File: config.mk
export PLATFORM = asap7
export DESIGN_NAME = dpram_mask
export DESIGN_NICKNAME = d
export VERILOG_FILES = /design/src/rtl/dpram_mask.sv
export SDC_FILE = /design/constraint.sdc
export NUM_CORES = 1
export LEC_CHECK = 0
export ABC_AREA = 0
export BUFFER_PORTS_ARGS = -buffer_cell BUFx2_ASAP7_75t_R
export CAP_MARGIN = 20
export CELL_PAD_IN_SITES_DETAIL_PLACEMENT = 1
export CELL_PAD_IN_SITES_GLOBAL_PLACEMENT = 1
export CORE_UTILIZATION = 56
export CORNER = TC
export CTS_BUF_LIST = BUFx2_ASAP7_75t_R
export CTS_CLUSTER_SIZE = 10
export DETAILED_ROUTE_END_ITERATION = 10
export PLACE_DENSITY = 0.93
export SYNTH_ARGS = -nofsm -noshare
export SYNTH_HDL_FRONTEND = slang
export SYNTH_SLANG_ARGS = --single-unit
File: constraint.sdc
# times in ps, capacitances in fF
create_clock -name clk -period 664 [get_ports clk]
set_input_delay 33.2 -clock clk [delete_from_list [all_inputs] [get_ports clk]]
set_output_delay 33.2 -clock clk [all_outputs]
set_load 2 [all_outputs]
File: src/rtl/dpram_mask.sv
// -----------------------------------------------------------------------------
// dpram_mask
//
// Simple dual-port RAM (one write port, one read port, single clock) with
// per-lane write masking, a 1- or 2-cycle read pipeline and a hardware clear
// sequencer that fills every word with FILL after reset or on request.
//
// Optional build macro: DPRAM_BYPASS_EN
//   defined   : a same-cycle read and write to one address returns the written
//               lanes from datain and the unmasked lanes from memory.
//   undefined : the same collision returns the old memory word (read-first).
//
// Parameters
//   ADDR_W  address width, depth = 2**ADDR_W
//   DATA_W  word width, exact multiple of LANES
//   LANES   number of write-mask lanes, lane i = bits [i*LW +: LW]
//   RD_LAT  read latency in cycles (1 or 2)
//   FILL    value written to every word by the clear sweep
//
// Ports
//   clk         clock, all state changes on rising edge
//   rst_n       asynchronous active-low reset
//   write       write request (ignored while busy)
//   wmask       lane enables for the write
//   addr_w      write address
//   datain      write data
//   read        read request (ignored while busy)
//   addr_r      read address
//   clear       start a clear sweep (sampled only when idle)
//   dataout     read data, holds until the next completed read
//   dout_valid  one-cycle strobe marking new dataout
//   busy        clear sweep in progress
// -----------------------------------------------------------------------------
module dpram_mask #(
    parameter int                ADDR_W = 6,
    parameter int                DATA_W = 10,
    parameter int                LANES  = 2,
    parameter int                RD_LAT = 1,
    parameter logic [DATA_W-1:0] FILL   = '0
) (
    input  logic              clk,
    input  logic              rst_n,
    input  logic              write,
    input  logic [LANES-1:0]  wmask,
    input  logic [ADDR_W-1:0] addr_w,
    input  logic [DATA_W-1:0] datain,
    input  logic              read,
    input  logic [ADDR_W-1:0] addr_r,
    input  logic              clear,
    output logic [DATA_W-1:0] dataout,
    output logic              dout_valid,
    output logic              busy
);

    localparam int DEPTH = 2 ** ADDR_W;
    localparam int LW    = DATA_W / LANES;

    typedef enum logic {
        CLEAR = 1'b0,
        IDLE  = 1'b1
    } state_t;

    state_t            state_q, state_d;
    logic [ADDR_W-1:0] ptr_q, ptr_d;

    logic [DATA_W-1:0] mem [DEPTH];

    logic              wr_en;
    logic              rd_en;
    logic [DATA_W-1:0] rd_word;

    logic              vld_p0;
    logic [DATA_W-1:0] rd_data_p0;
    logic              vld_last;
    logic [DATA_W-1:0] data_last;

    // Replace the lanes selected by mask in old_word with those of new_word.
    function automatic logic [DATA_W-1:0] merge_lanes(
        input logic [DATA_W-1:0] old_word,
        input logic [DATA_W-1:0] new_word,
        input logic [LANES-1:0]  mask
    );
        logic [DATA_W-1:0] res;
        res = old_word;
        for (int i = 0; i < LANES; i++) begin
            if (mask[i]) begin
                res[i*LW +: LW] = new_word[i*LW +: LW];
            end
        end
        return res;
    endfunction

    // ---------------------------------------------------------------- control
    always_ff @(posedge clk or negedge rst_n) begin
        if (!rst_n) begin
            state_q <= CLEAR;
            ptr_q   <= '0;
        end else begin
            state_q <= state_d;
            ptr_q   <= ptr_d;
        end
    end

    always_comb begin
        state_d = state_q;
        ptr_d   = ptr_q;
        case (state_q)
            CLEAR: begin
                // Pointer wraps back to 0 on the last word, ready for the next sweep.
                ptr_d = ptr_q + 1'b1;
                if (ptr_q == {ADDR_W{1'b1}}) begin
                    state_d = IDLE;
                end
            end
            IDLE: begin
                if (clear) begin
                    state_d = CLEAR;
                    ptr_d   = '0;
                end
            end
            default: begin
                state_d = CLEAR;
                ptr_d   = '0;
            end
        endcase
    end

    assign busy  = (state_q == CLEAR);
    assign wr_en = (state_q == IDLE) && write;
    assign rd_en = (state_q == IDLE) && read;

    // ---------------------------------------------------------------- array
    always_ff @(posedge clk) begin
        if (state_q == CLEAR) begin
            mem[ptr_q] <= FILL;
        end else if (wr_en) begin
            mem[addr_w] <= merge_lanes(mem[addr_w], datain, wmask);
        end
    end

`ifdef DPRAM_BYPASS_EN
    assign rd_word = (wr_en && (addr_w == addr_r))
                   ? merge_lanes(mem[addr_r], datain, wmask)
                   : mem[addr_r];
`else
    assign rd_word = mem[addr_r];
`endif

    // ---------------------------------------------------------------- stage p0: array fetch
    always_ff @(posedge clk or negedge rst_n) begin
        if (!rst_n) begin
            vld_p0 <= 1'b0;
        end else begin
            vld_p0 <= rd_en;
        end
    end

    always_ff @(posedge clk) begin
        if (rd_en) begin
            rd_data_p0 <= rd_word;
        end
    end

    // ---------------------------------------------------------------- stage p1: optional extra delay
    generate
        if (RD_LAT == 2) begin : g_lat2
            logic              vld_p1;
            logic [DATA_W-1:0] rd_data_p1;

            always_ff @(posedge clk or negedge rst_n) begin
                if (!rst_n) begin
                    vld_p1 <= 1'b0;
                end else begin
                    vld_p1 <= vld_p0;
                end
            end

            always_ff @(posedge clk) begin
                if (vld_p0) begin
                    rd_data_p1 <= rd_data_p0;
                end
            end

            assign vld_last  = vld_p1;
            assign data_last = rd_data_p1;
        end else begin : g_lat1
            assign vld_last  = vld_p0;
            assign data_last = rd_data_p0;
        end
    endgenerate

    // ---------------------------------------------------------------- output register
    always_ff @(posedge clk or negedge rst_n) begin
        if (!rst_n) begin
            dataout    <= '0;
            dout_valid <= 1'b0;
        end else begin
            dout_valid <= vld_last;
            if (vld_last) begin
                dataout <= data_last;
            end
        end
    end

endmodule

==> impl_results.md, run 1 <==
- Synthesized instance count: 3676
- Seq cells post-synth: ~670
- Height of the die: 31.2 um
- Fill count: 5839
- CTS H-tree lvls: 3
- Status: completed
- Area post-placement: 462 um2
- Tcrit/Tclk final: 70.5%
- CP Launch Type: flop
- Netlist cell types: 30
- Crit path capture type: flop
- M3 wire length: 5460 um
- Post-synth top cells: 708 x NAND2x1, 650 x DFFHQNx1, 574 x OA21x2
- Clk Latency, worst-skew pair: 130 ps
- Max Buffers Root-to-Sink: 3
- DRT M2 WL: 3900 um
- Tot GR Track Use: 13.0%
- CTS tree: built
- DR vias: 32.5k
- Max Fanout on Critical Path: 48
- RSZ-0062 raised after global routing: false
- CTS Hold Bufs: 32
- Port-buffer cells: 40
- Register share of total power: 50.2%
- Post-route clock skew: 14.5 ps
- Synth top area share: 39.6%
- Peak supply drop: a little under 4 mV
- WS Path Type: reg2reg
- Final setup fails: 0
- 1st-pass router iterations: 6
- Largest net degree at the start of global routing: 129
- Max Cap Violations: 0
- Hold Path Class: in2async
- Layout Nets: approximately 3.6k
- Switching share of power: 32.8%
- PwrDens: around 9900 mW/mm2
- Num ports: between 40 and 50
- Num Clock Sinks: 669
- Ys flop type: DFFHQNx1
- Ys Warns: 1
- Post-Syn Area: 478 um2
- Clk slew on worst S/H paths: between 20 and 30 ps
- Clock root cell: BUFx2
- GR Overflow Total: 0
- Data arrival time of the critical path: 575 ps
- Peak Freq: 2.13 GHz
- Post-DRT Antenna Nets: 0
- Slew headroom: between 10 and 15%
- Residual DRC: 0
- # diodes: 0
- First-pass GRT wire length: 16300 um
- Initial Utilization: 56.8%
- M4 WL: 1120 um
- Final hold violation count: 0
- Hpwl dp: 6510 um
- Count leader, synth: NAND2x1
- 1st-iter DRT viols: 738
- Area Growth Syn to Fin: -0.213%
- Net Switching: 1.54 mW
- Setup TNS: 0 ps
- Sequential share of the synthesized area: 41.1%
- Vias in the first global route: 30.1k
- Synthesized area per cell: 0.130 um2
- Async set or reset register ratio after synthesis: 2.84%
- Core ar.: 842 um2
- Logic pwr share: between 30% and 40%
- Cts repair resizes: 0
- Setup bufs post-CTS: 0
- Vias per inst: between 8 and 9
- Drt total wl: approximately 11000 um
- Leading post-synthesis cells by cell area: DFFHQNx1 40%, NAND2x1 13%, OA21x2 12%
- Die ar.: 975 um2
- Worst Path Required: 770 ps
- DR WL/cell: ~2.8 um
- Layout cell share with drive strength beyond 1: 35.0%
- Final slew viol count: 0
- Final GP Congestion: 0.576
- Clk pwr share: 14.1%
- Die W: roughly 31 um
- Design Area, Final: 477 um2
- Row Count: roughly 110
- Top cell type by total area after synthesis: DFFHQNx1
- Cell Int Power: 3.16 mW
- Leakage power: ~400 nW
- Post-layout minimum cycle time: approximately 470 ps
- TritonCTS Buffers: 112
- Slew @ Worst Pin: 276 ps
cell usage in the layout, fill, tap and decap left out, drive strengths merged:
| cell | Yosys | final |
|---|---|---|
| OA222 | 2 | 2 |
| AND2 | 23 | 23 |
| OA22 | 4 | 4 |
| DFFASRHQN | 19 | 19 |
| AO221 | 56 | 56 |
| OAI21 | 126 | 126 |
| OR2 | 126 | 126 |
| AND3 | 1 | 1 |
| NAND2 | 708 | 708 |
| OA211 | 214 | 214 |
| AO21 | 182 | 182 |
| OR4 | 120 | 120 |
| NOR2 | 164 | 164 |
| DFFHQN | 650 | 650 |
| INV | 234 | 255 |
| AND4 | 32 | 32 |
| AOI211 | 7 | 7 |
| OA21 | 574 | 574 |
| TIEHI | 1 | 19 |
| BUF | 370 | 264 |
| OR3 | 23 | 23 |
| OA221 | 24 | 24 |
| AO31 | 8 | 8 |
| OR5 | 8 | 8 |
per-stage QoR:
step                power [mW]  util, %  std cells  setup slack (ps)  hold slack, ps
finish                    4.70     56.7       3877               196            13.3
floorplan                 3.92        -       3694               309            12.0
global route              4.84     56.7       3877               188           0.146
global placement          4.03     54.8       3661               182            52.0
detailed placement        4.07     54.8       3661               180            52.3
CTS                       4.69     56.6       3867               206           0.894
power groups by stage:
stage,sequential (mW),combinational [mW],clock (mW)
floorplan,2.37,1.56,0
global placement,2.41,1.62,0
detailed placement,2.41,1.66,0
CTS,2.36,1.67,0.660
global route,2.39,1.75,0.705
finish,2.36,1.68,0.661
metal layers:
layer	track usage [%]	up-vias	share of wire [%]
M1	-	12200	-
M2	30.3	18200	36
M3	28.0	1860	51
M4	2.50	233	10
M5	2.32	0	2.3
M6	0	0	0
M7	0	-	0
flip-flops by register name, summed over array words and instances (netlist names):
signal      cells
state_q         1
data_last      10
mem           640
vld_last        1
dout_valid      1
ptr_q           6
dataout        10
worst max-delay path, cell delays in order (launching register included):
cell and delay, ps:
DFFASRHQNx1 80, INVx6 22, OA211x2 91, OAI21x1 21, BUFx3 53, OR4x1 93, NAND2x1 25, OA21x2 25
worst paths after layout:
kind / startpoint / slack [ps] / to / depth (start not counted)
max in group asynchronous: rst_n / 602 / dataout[9]$_DFFE_PN0P_ / 7
max reg2reg: state_q$_DFF_PN0_ / 196 / mem[33][3]$_DFFE_PP_ / 7
min: rst_n / 13 / ptr_q[1]$_DFFE_PN0P_ / 7
max: state_q$_DFF_PN0_ / 196 / mem[33][3]$_DFFE_PP_ / 7
min reg2reg: mem[32][0]$_DFFE_PP_ / 65 / mem[32][0]$_DFFE_PP_ / 2
min in group clk: datain[4] / 17 / mem[19][4]$_DFFE_PP_ / 6
cell type report:
class	instances	area, um2	area share, %
clock buffer	153	11.2	2.34
inverter	234	10.4	2.17
tap	268	7.81	1.64
clock inverter	21	1.24	0.260
timing repair buffer	111	9.27	1.94
tie	19	0.831	0.174
multi-input combinational	2402	240	50.3
sequential	669	197	41.2
kinds of logic after synthesis:
| kind of cell | count (synthesis) | share of synthesized area (%) |
|---|---|---|
| flops | 669 | 41.1 |
| compound gates | 1197 | 27.6 |
| buf+inv | 604 | 8.71 |
| simple gates | 1205 | 22.6 |
| other cells | 1 | 0.00914 |
Note: power is estimated with default switching activity, not from simulation.
==> run 2, diff against run 1 <==
--- a/config.mk
+++ b/config.mk
@@ -10,12 +10,12 @@
 export CAP_MARGIN = 20
 export CELL_PAD_IN_SITES_DETAIL_PLACEMENT = 1
 export CELL_PAD_IN_SITES_GLOBAL_PLACEMENT = 1
-export CORE_UTILIZATION = 56
+export CORE_UTILIZATION = 52
 export CORNER = TC
 export CTS_BUF_LIST = BUFx2_ASAP7_75t_R
 export CTS_CLUSTER_SIZE = 10
 export DETAILED_ROUTE_END_ITERATION = 10
-export PLACE_DENSITY = 0.93
+export PLACE_DENSITY = 0.88
 export SYNTH_ARGS = -nofsm -noshare
 export SYNTH_HDL_FRONTEND = slang
 export SYNTH_SLANG_ARGS = --single-unit
==> constraint.sdc (replaced) <==
# times in ps, capacitances in fF
create_clock -name clk -period 450 [get_ports clk]
set_input_delay 22.5 -clock clk [delete_from_list [all_inputs] [get_ports clk]]
set_output_delay 22.5 -clock clk [all_outputs]
set_load 2 [all_outputs]
==> impl_results.md, run 2 (same netlist as run 1, synthesis figures left out) <==
- Num ports: 41
- RSZ-0062 raised after global routing: false
- Max Fanout on Critical Path: 28
- Post-DRT Antenna Nets: 0
- Residual DRC: 0
- Status: completed
- CP Launch Type: flop
- CTS H-tree lvls: 3
- Vias per inst: 8.22
- Num Clock Sinks: between 600 and 700
- Area Growth Syn to Fin: 1.44%
- Clock root cell: BUFx2
- Fill count: 6191
- Multi-input gate area: 240 um2
- PwrDens: between 10000 and 15000 mW/mm2
- Drt total wl: 10900 um
- Final GP Congestion: 0.556
- TritonCTS Buffers: 114
- Peak supply drop: 5.07 mV
- Logic pwr share: 35.5%
- Setup bufs post-CTS: 0
- Register share of total power: 49.7%
- Setup TNS: 0 ps
- Core ar.: 916 um2
- Tot GR Track Use: 12.2%
- Largest net degree at the start of global routing: slightly below 80
- Hold path depth: 6
- Final setup fails: 0
- Cell Int Power: 4.72 mW
- Switching share of power: 32.8%
- Crit path capture type: flop
- Hpwl dp: around 6700 um
- Most common cell after layout, fill and taps aside: NAND2x1
- First-pass GRT wire length: 16400 um
- Final slew viol count: 0
- WS Path Type: reg2reg
- Die W: 32.3 um
- Max Buffers Root-to-Sink: 3
- Data arrival time of the critical path: ~550 ps
- Post-route clock skew: 15.5 ps
- Layout cell share with drive strength beyond 1: 36.4%
- Slew @ Worst Pin: around 210 ps
- Max Cap Violations: 0
- M4 WL: 1020 um
- DR vias: 32.6k
- CTS tree: built
- Tcrit/Tclk final: 97.5%
- GR Overflow Total: 0
- DRT M2 WL: between 4000 and 5000 um
- Most frequent cells in the layout: 708 x NAND2x1, 650 x DFFHQNx1, 575 x OA21x2, 282 x BUFx2, 231 x INVx1
- Final hold violation count: 0
- Peak Freq: around 2.3 GHz
- R2R depth: 7
- Port-buffer cells: 40
- 1st-iter DRT viols: 743
- DR WL/cell: 2.74 um
- # diodes: 0
- Die ar.: 0.00105 mm2
- Hold Path Class: in2reg
- Slew headroom: 33.9%
- Layout Nets: between 3k and 4k
- Vias in the first global route: 30.2k
- M3 wire length: 5480 um
- 1st-pass router iterations: 5
- Post-layout minimum cycle time: 439 ps
- FF/Latch Area: 197 um2
- Clk Latency, worst-skew pair: 135 ps
- Row Count: 112
- Clk slew on worst S/H paths: 26 ps
- Leakage power: 408 nW
- Min Hold Slack: about 16 ps
- Net Switching: 2.30 mW
- Initial Utilization: 52.2%
- Worst Path Required: ~560 ps
- Clk pwr share: 14.9%
- Height of the die: 32.3 um
- Largest Register: mem
- Max FFs per register: 640
run 2: cell types whose count changed in the layout (fill, tap and decap cells not counted), sizes merged:
cell  change
INV       +2
BUF      +77
OA21      +1
run 2: critical path, stage by stage (launching register included):
cell and delay, ps:
DFFASRHQNx1 78, INVx6 11, OA211x2 52, BUFx6f 36, OA21x2 83, OR4x1 94
NAND2x1 25, OA21x2 25
run 2: final timing paths:
path	from	to	slack, ps
hold / removal	datain[1]	mem[22][1]$_DFFE_PP_	16
max in group asynchronous	rst_n	dataout[9]$_DFFE_PN0P_	380
min in group asynchronous	rst_n	ptr_q[1]$_DFFE_PN0P_	20
hold reg to reg	data_last[4]$_DFFE_PP_	dataout[4]$_DFFE_PN0P_	62
setup reg to reg	state_q$_DFF_PN0_	mem[28][7]$_DFFE_PP_	11
setup / recovery	state_q$_DFF_PN0_	mem[28][7]$_DFFE_PP_	11
run 2: layer usage:
metal	GRT usage, %	vias up	part of all wire (%)
M1	-	12300	-
M4	2.33	215	9.4
M7	0	-	0
M2	29.2	18400	38
M5	1.78	0	1.8
M6	0	0	0
M3	25.9	1699	50
run 2: through the flow:
step                      setup slack, ps  total power, mW  utilization, %  cells  instance area [um2]
final                                11.1             7.02            53.0   3970                  485
after global routing                 2.87             7.22            53.0   3970                  485
after CTS                            14.8             6.99            52.9   3959                  484
after detailed placement             25.6             6.00            50.8   3702                  466
after global placement               29.7             5.95            50.8   3702                  466
after floorplan                      95.2             5.79               -   3694                  479
run 2: layout make-up:
| cell class | instances | share of cell area (%) |
|---|---|---|
| Timing Repair Buffer | 172 | 3.13 |
| Clock inverter | 23 | 0.328 |
| Tie cell | 19 | 0.171 |
| Clock buffer | 169 | 2.54 |
| Sequential cell | 669 | 40.5 |
| Multi-Input combinational cell | 2403 | 49.5 |
| Tap cell | 281 | 1.69 |
| Inverter | 234 | 2.14 |
run 2: timing repair:
action,CTS,global route
gates resized for setup,0,0
endpoints found under the setup margin,0,4
hold buffers,65,10
hold endpoints to repair,602,73
run 2: power by group through the flow:
stage                     combinational [mW]  sequential [mW]  clock [mW]
after CTS                               2.46             3.48        1.04
after global placement                  2.40             3.55           0
after global routing                    2.59             3.52        1.11
final                                   2.49             3.48        1.04
after detailed placement                2.44             3.56           0
after floorplan                         2.30             3.49           0
==> run 3, diff against run 2 <==
--- a/config.mk
+++ b/config.mk
@@ -10,12 +10,14 @@
 export CAP_MARGIN = 20
 export CELL_PAD_IN_SITES_DETAIL_PLACEMENT = 1
 export CELL_PAD_IN_SITES_GLOBAL_PLACEMENT = 1
-export CORE_UTILIZATION = 52
+export CORE_UTILIZATION = 47
 export CORNER = TC
 export CTS_BUF_LIST = BUFx2_ASAP7_75t_R
 export CTS_CLUSTER_SIZE = 10
 export DETAILED_ROUTE_END_ITERATION = 10
-export PLACE_DENSITY = 0.88
+export PLACE_DENSITY = 0.84
+export SKIP_LAST_GASP = 1
+export SLEW_MARGIN = 20
 export SYNTH_ARGS = -nofsm -noshare
 export SYNTH_HDL_FRONTEND = slang
 export SYNTH_SLANG_ARGS = --single-unit
==> constraint.sdc (replaced) <==
# times in ps, capacitances in fF
create_clock -name clk -period 360 [get_ports clk]
set_input_delay 18 -clock clk [delete_from_list [all_inputs] [get_ports clk]]
set_output_delay 18 -clock clk [all_outputs]
set_load 2 [all_outputs]
==> impl_results.md, run 3 (same netlist as run 1, synthesis figures left out) <==
- Slew @ Worst Pin: 200 ps
- Post-DRT Antenna Nets: 0
- Most frequent cells in the layout: 707 x NAND2x1, 650 x DFFHQNx1, 574 x OA21x2, 301 x BUFx2, 237 x INVx1
- M3 Use GR: roughly 24%
- Slew headroom: between 30% and 40%
- Endpoint, Worst Hold: mem[23][4]$_DFFE_PP_
- Port-buffer cells: 40
- Worst Path Required: 472 ps
- Max FFs per register: 640
- Min Hold Slack: between 10 and 15 ps
- Die W: 33.9 um
- Post-route clock skew: 16.2 ps
- Setup TNS: -111 ps
- Peak supply drop: 5.78 mV
- Row Count: about 120
- Vias in the first global route: 31.1k
- Status: finished with violations
- 1st-iter DRT viols: 772
- Slack of the critical path: -5.39 ps
- CTS H-tree lvls: 3
- TritonCTS Buffers: 115
- Die ar.: 0.00115 mm2
- Hold path depth: 7
- Final Util: 51.5%
- Num Clock Sinks: between 600 and 700
- Final slew viol count: 0
- WS Path Type: reg2reg
- Area post-placement: 494 um2
- Final GP Congestion: around 0.57
- DR vias: 33.4k
- DR WL/cell: 2.62 um
- DRT M2 WL: 4280 um
- Final hold violation count: 0
- Design Area, Final: 518 um2
- 1st-pass router iterations: 4
- Pwr Total: 9.05 mW
- HP Start: wmask[0]
- Max Fanout on Critical Path: 18
- CP Launch Type: flop
- Reg-to-reg setup timing slack: -5 ps
- Hpwl dp: 7260 um
- R2R depth: 10
- Layout cell share with drive strength beyond 1: 40.7%
- Crit path capture type: flop
- Initial Utilization: 47.5%
- GR Overflow Total: 0
- RSZ-0062 raised after global routing: true
- Largest net degree at the start of global routing: 77
- Leakage power: 484 nW
- Final setup fails: 49
- Max Buffers Root-to-Sink: 3
- Peak Freq: 2.74 GHz
- Setup WS pre-CTS: about 0.69 ps
- M4 WL: 996 um
- Max Cap Violations: 0
- Fill count: approximately 6.6k
- Clock root cell: BUFx2
- Num ports: slightly above 40
- M3 wire length: about 5600 um
- PwrDens: 17500 mW/mm2
- Layout Nets: between 3k and 4k
- First-pass GRT wire length: 16900 um
- Height of the die: 33.9 um
- Tcrit/Tclk final: 101%
- Inst Count DP: between 3k and 4k
- Area Growth Syn to Fin: 8.34%
- Data arrival time of the critical path: 477 ps
- FF-to-FF End: mem[36][4]$_DFFE_PP_
- Tot GR Track Use: 11.4%
- CTS tree: built
- Largest Register: mem
- Drt total wl: 11100 um
- # diodes: 0
- Hold Path Class: in2reg
- Most common cell after layout, fill and taps aside: NAND2x1
- Vias per inst: 7.87
- M4 Use GR: 2.00%
- Clk slew on worst S/H paths: 30 ps
- Post-layout minimum cycle time: approximately 370 ps
- FF-to-FF Start: state_q$_DFF_PN0_
- Residual DRC: 0
- Failing checks: setup timing
- Finished Layout Cells: 4243
- M2 track demand over resource: 26.9%
- Core ar.: 0.00101 mm2
- Clk Latency, worst-skew pair: 133 ps
- Most Used Layer, Global Route: M2
run 3: cell types whose count changed in the layout (fill, tap and decap cells not counted), sizes merged:
| cell | change |
|---|---|
| BUF | +252 |
| OA21 | -1 |
| INV | +10 |
run 3: per-layer routing:
| metal | vias to the layer above | part of all wire (%) |
|---|---|---|
| M5 | 0 | 2.0 |
| M6 | 0 | 0 |
| M3 | 1508 | 51 |
| M4 | 212 | 9.0 |
| M1 | 12800 | - |
| M7 | - | 0 |
| M2 | 18800 | 39 |
run 3: timing repair:
item / 4_1_cts / 5_1_grt
hold endpoints to repair: 677 / 24
hold buffers: 81 / 10
pin swaps: 0 / 16
endpoints found under the setup margin: 130 / 339
resized for setup: 3 / 21
setup buffers: 2 / 16
cloned: 0 / 3
run 3: power by group:
group | internal, mW | switching [mW] | total, mW
sequential | 3.70 | 0.639 | 4.34
combinational | 1.96 | 1.44 | 3.40
clock | 0.486 | 0.824 | 1.31
total | 6.15 | 2.90 | 9.05
run 3: worst max-delay path by stage:
| stage | depth (start not counted) | slack, ps | to | from |
|---|---|---|---|---|
| global placement | 9 | 7 | mem[36][0]$_DFFE_PP_ | state_q$_DFF_PN0_ |
| floorplan | 11 | 5 | mem[37][6]$_DFFE_PP_ | state_q$_DFF_PN0_ |
| detailed placement | 8 | 0.7 | mem[49][2]$_DFFE_PP_ | state_q$_DFF_PN0_ |
| global route | 9 | -11 | mem[41][8]$_DFFE_PP_ | state_q$_DFF_PN0_ |
| finish | 10 | -5 | mem[36][4]$_DFFE_PP_ | state_q$_DFF_PN0_ |
| CTS | 9 | -0.08 | mem[11][2]$_DFFE_PP_ | state_q$_DFF_PN0_ |
run 3: cell type report:
type | instances | area [um2] | area share (%)
Sequential cell | 669 | 197 | 38.0
Timing Repair Buffer | 424 | 47.4 | 9.15
Inverter | 234 | 10.4 | 2.00
Tap cell | 293 | 8.54 | 1.65
Multi-Input combinational cell | 2402 | 240 | 46.3
Clock inverter | 33 | 1.97 | 0.380
Tie cell | 19 | 0.831 | 0.160
Clock buffer | 169 | 12.3 | 2.38
run 3: worst max-delay path, stage by stage, from the launching register on:
cell and delay, ps:
DFFASRHQNx1 63, BUFx3 26, INVx6 7, OA211x2 42, BUFx12f 25, OA21x2 37
BUFx6f 26, OR4x1 49, BUFx6f 26, NAND2x1 11, OA21x2 23
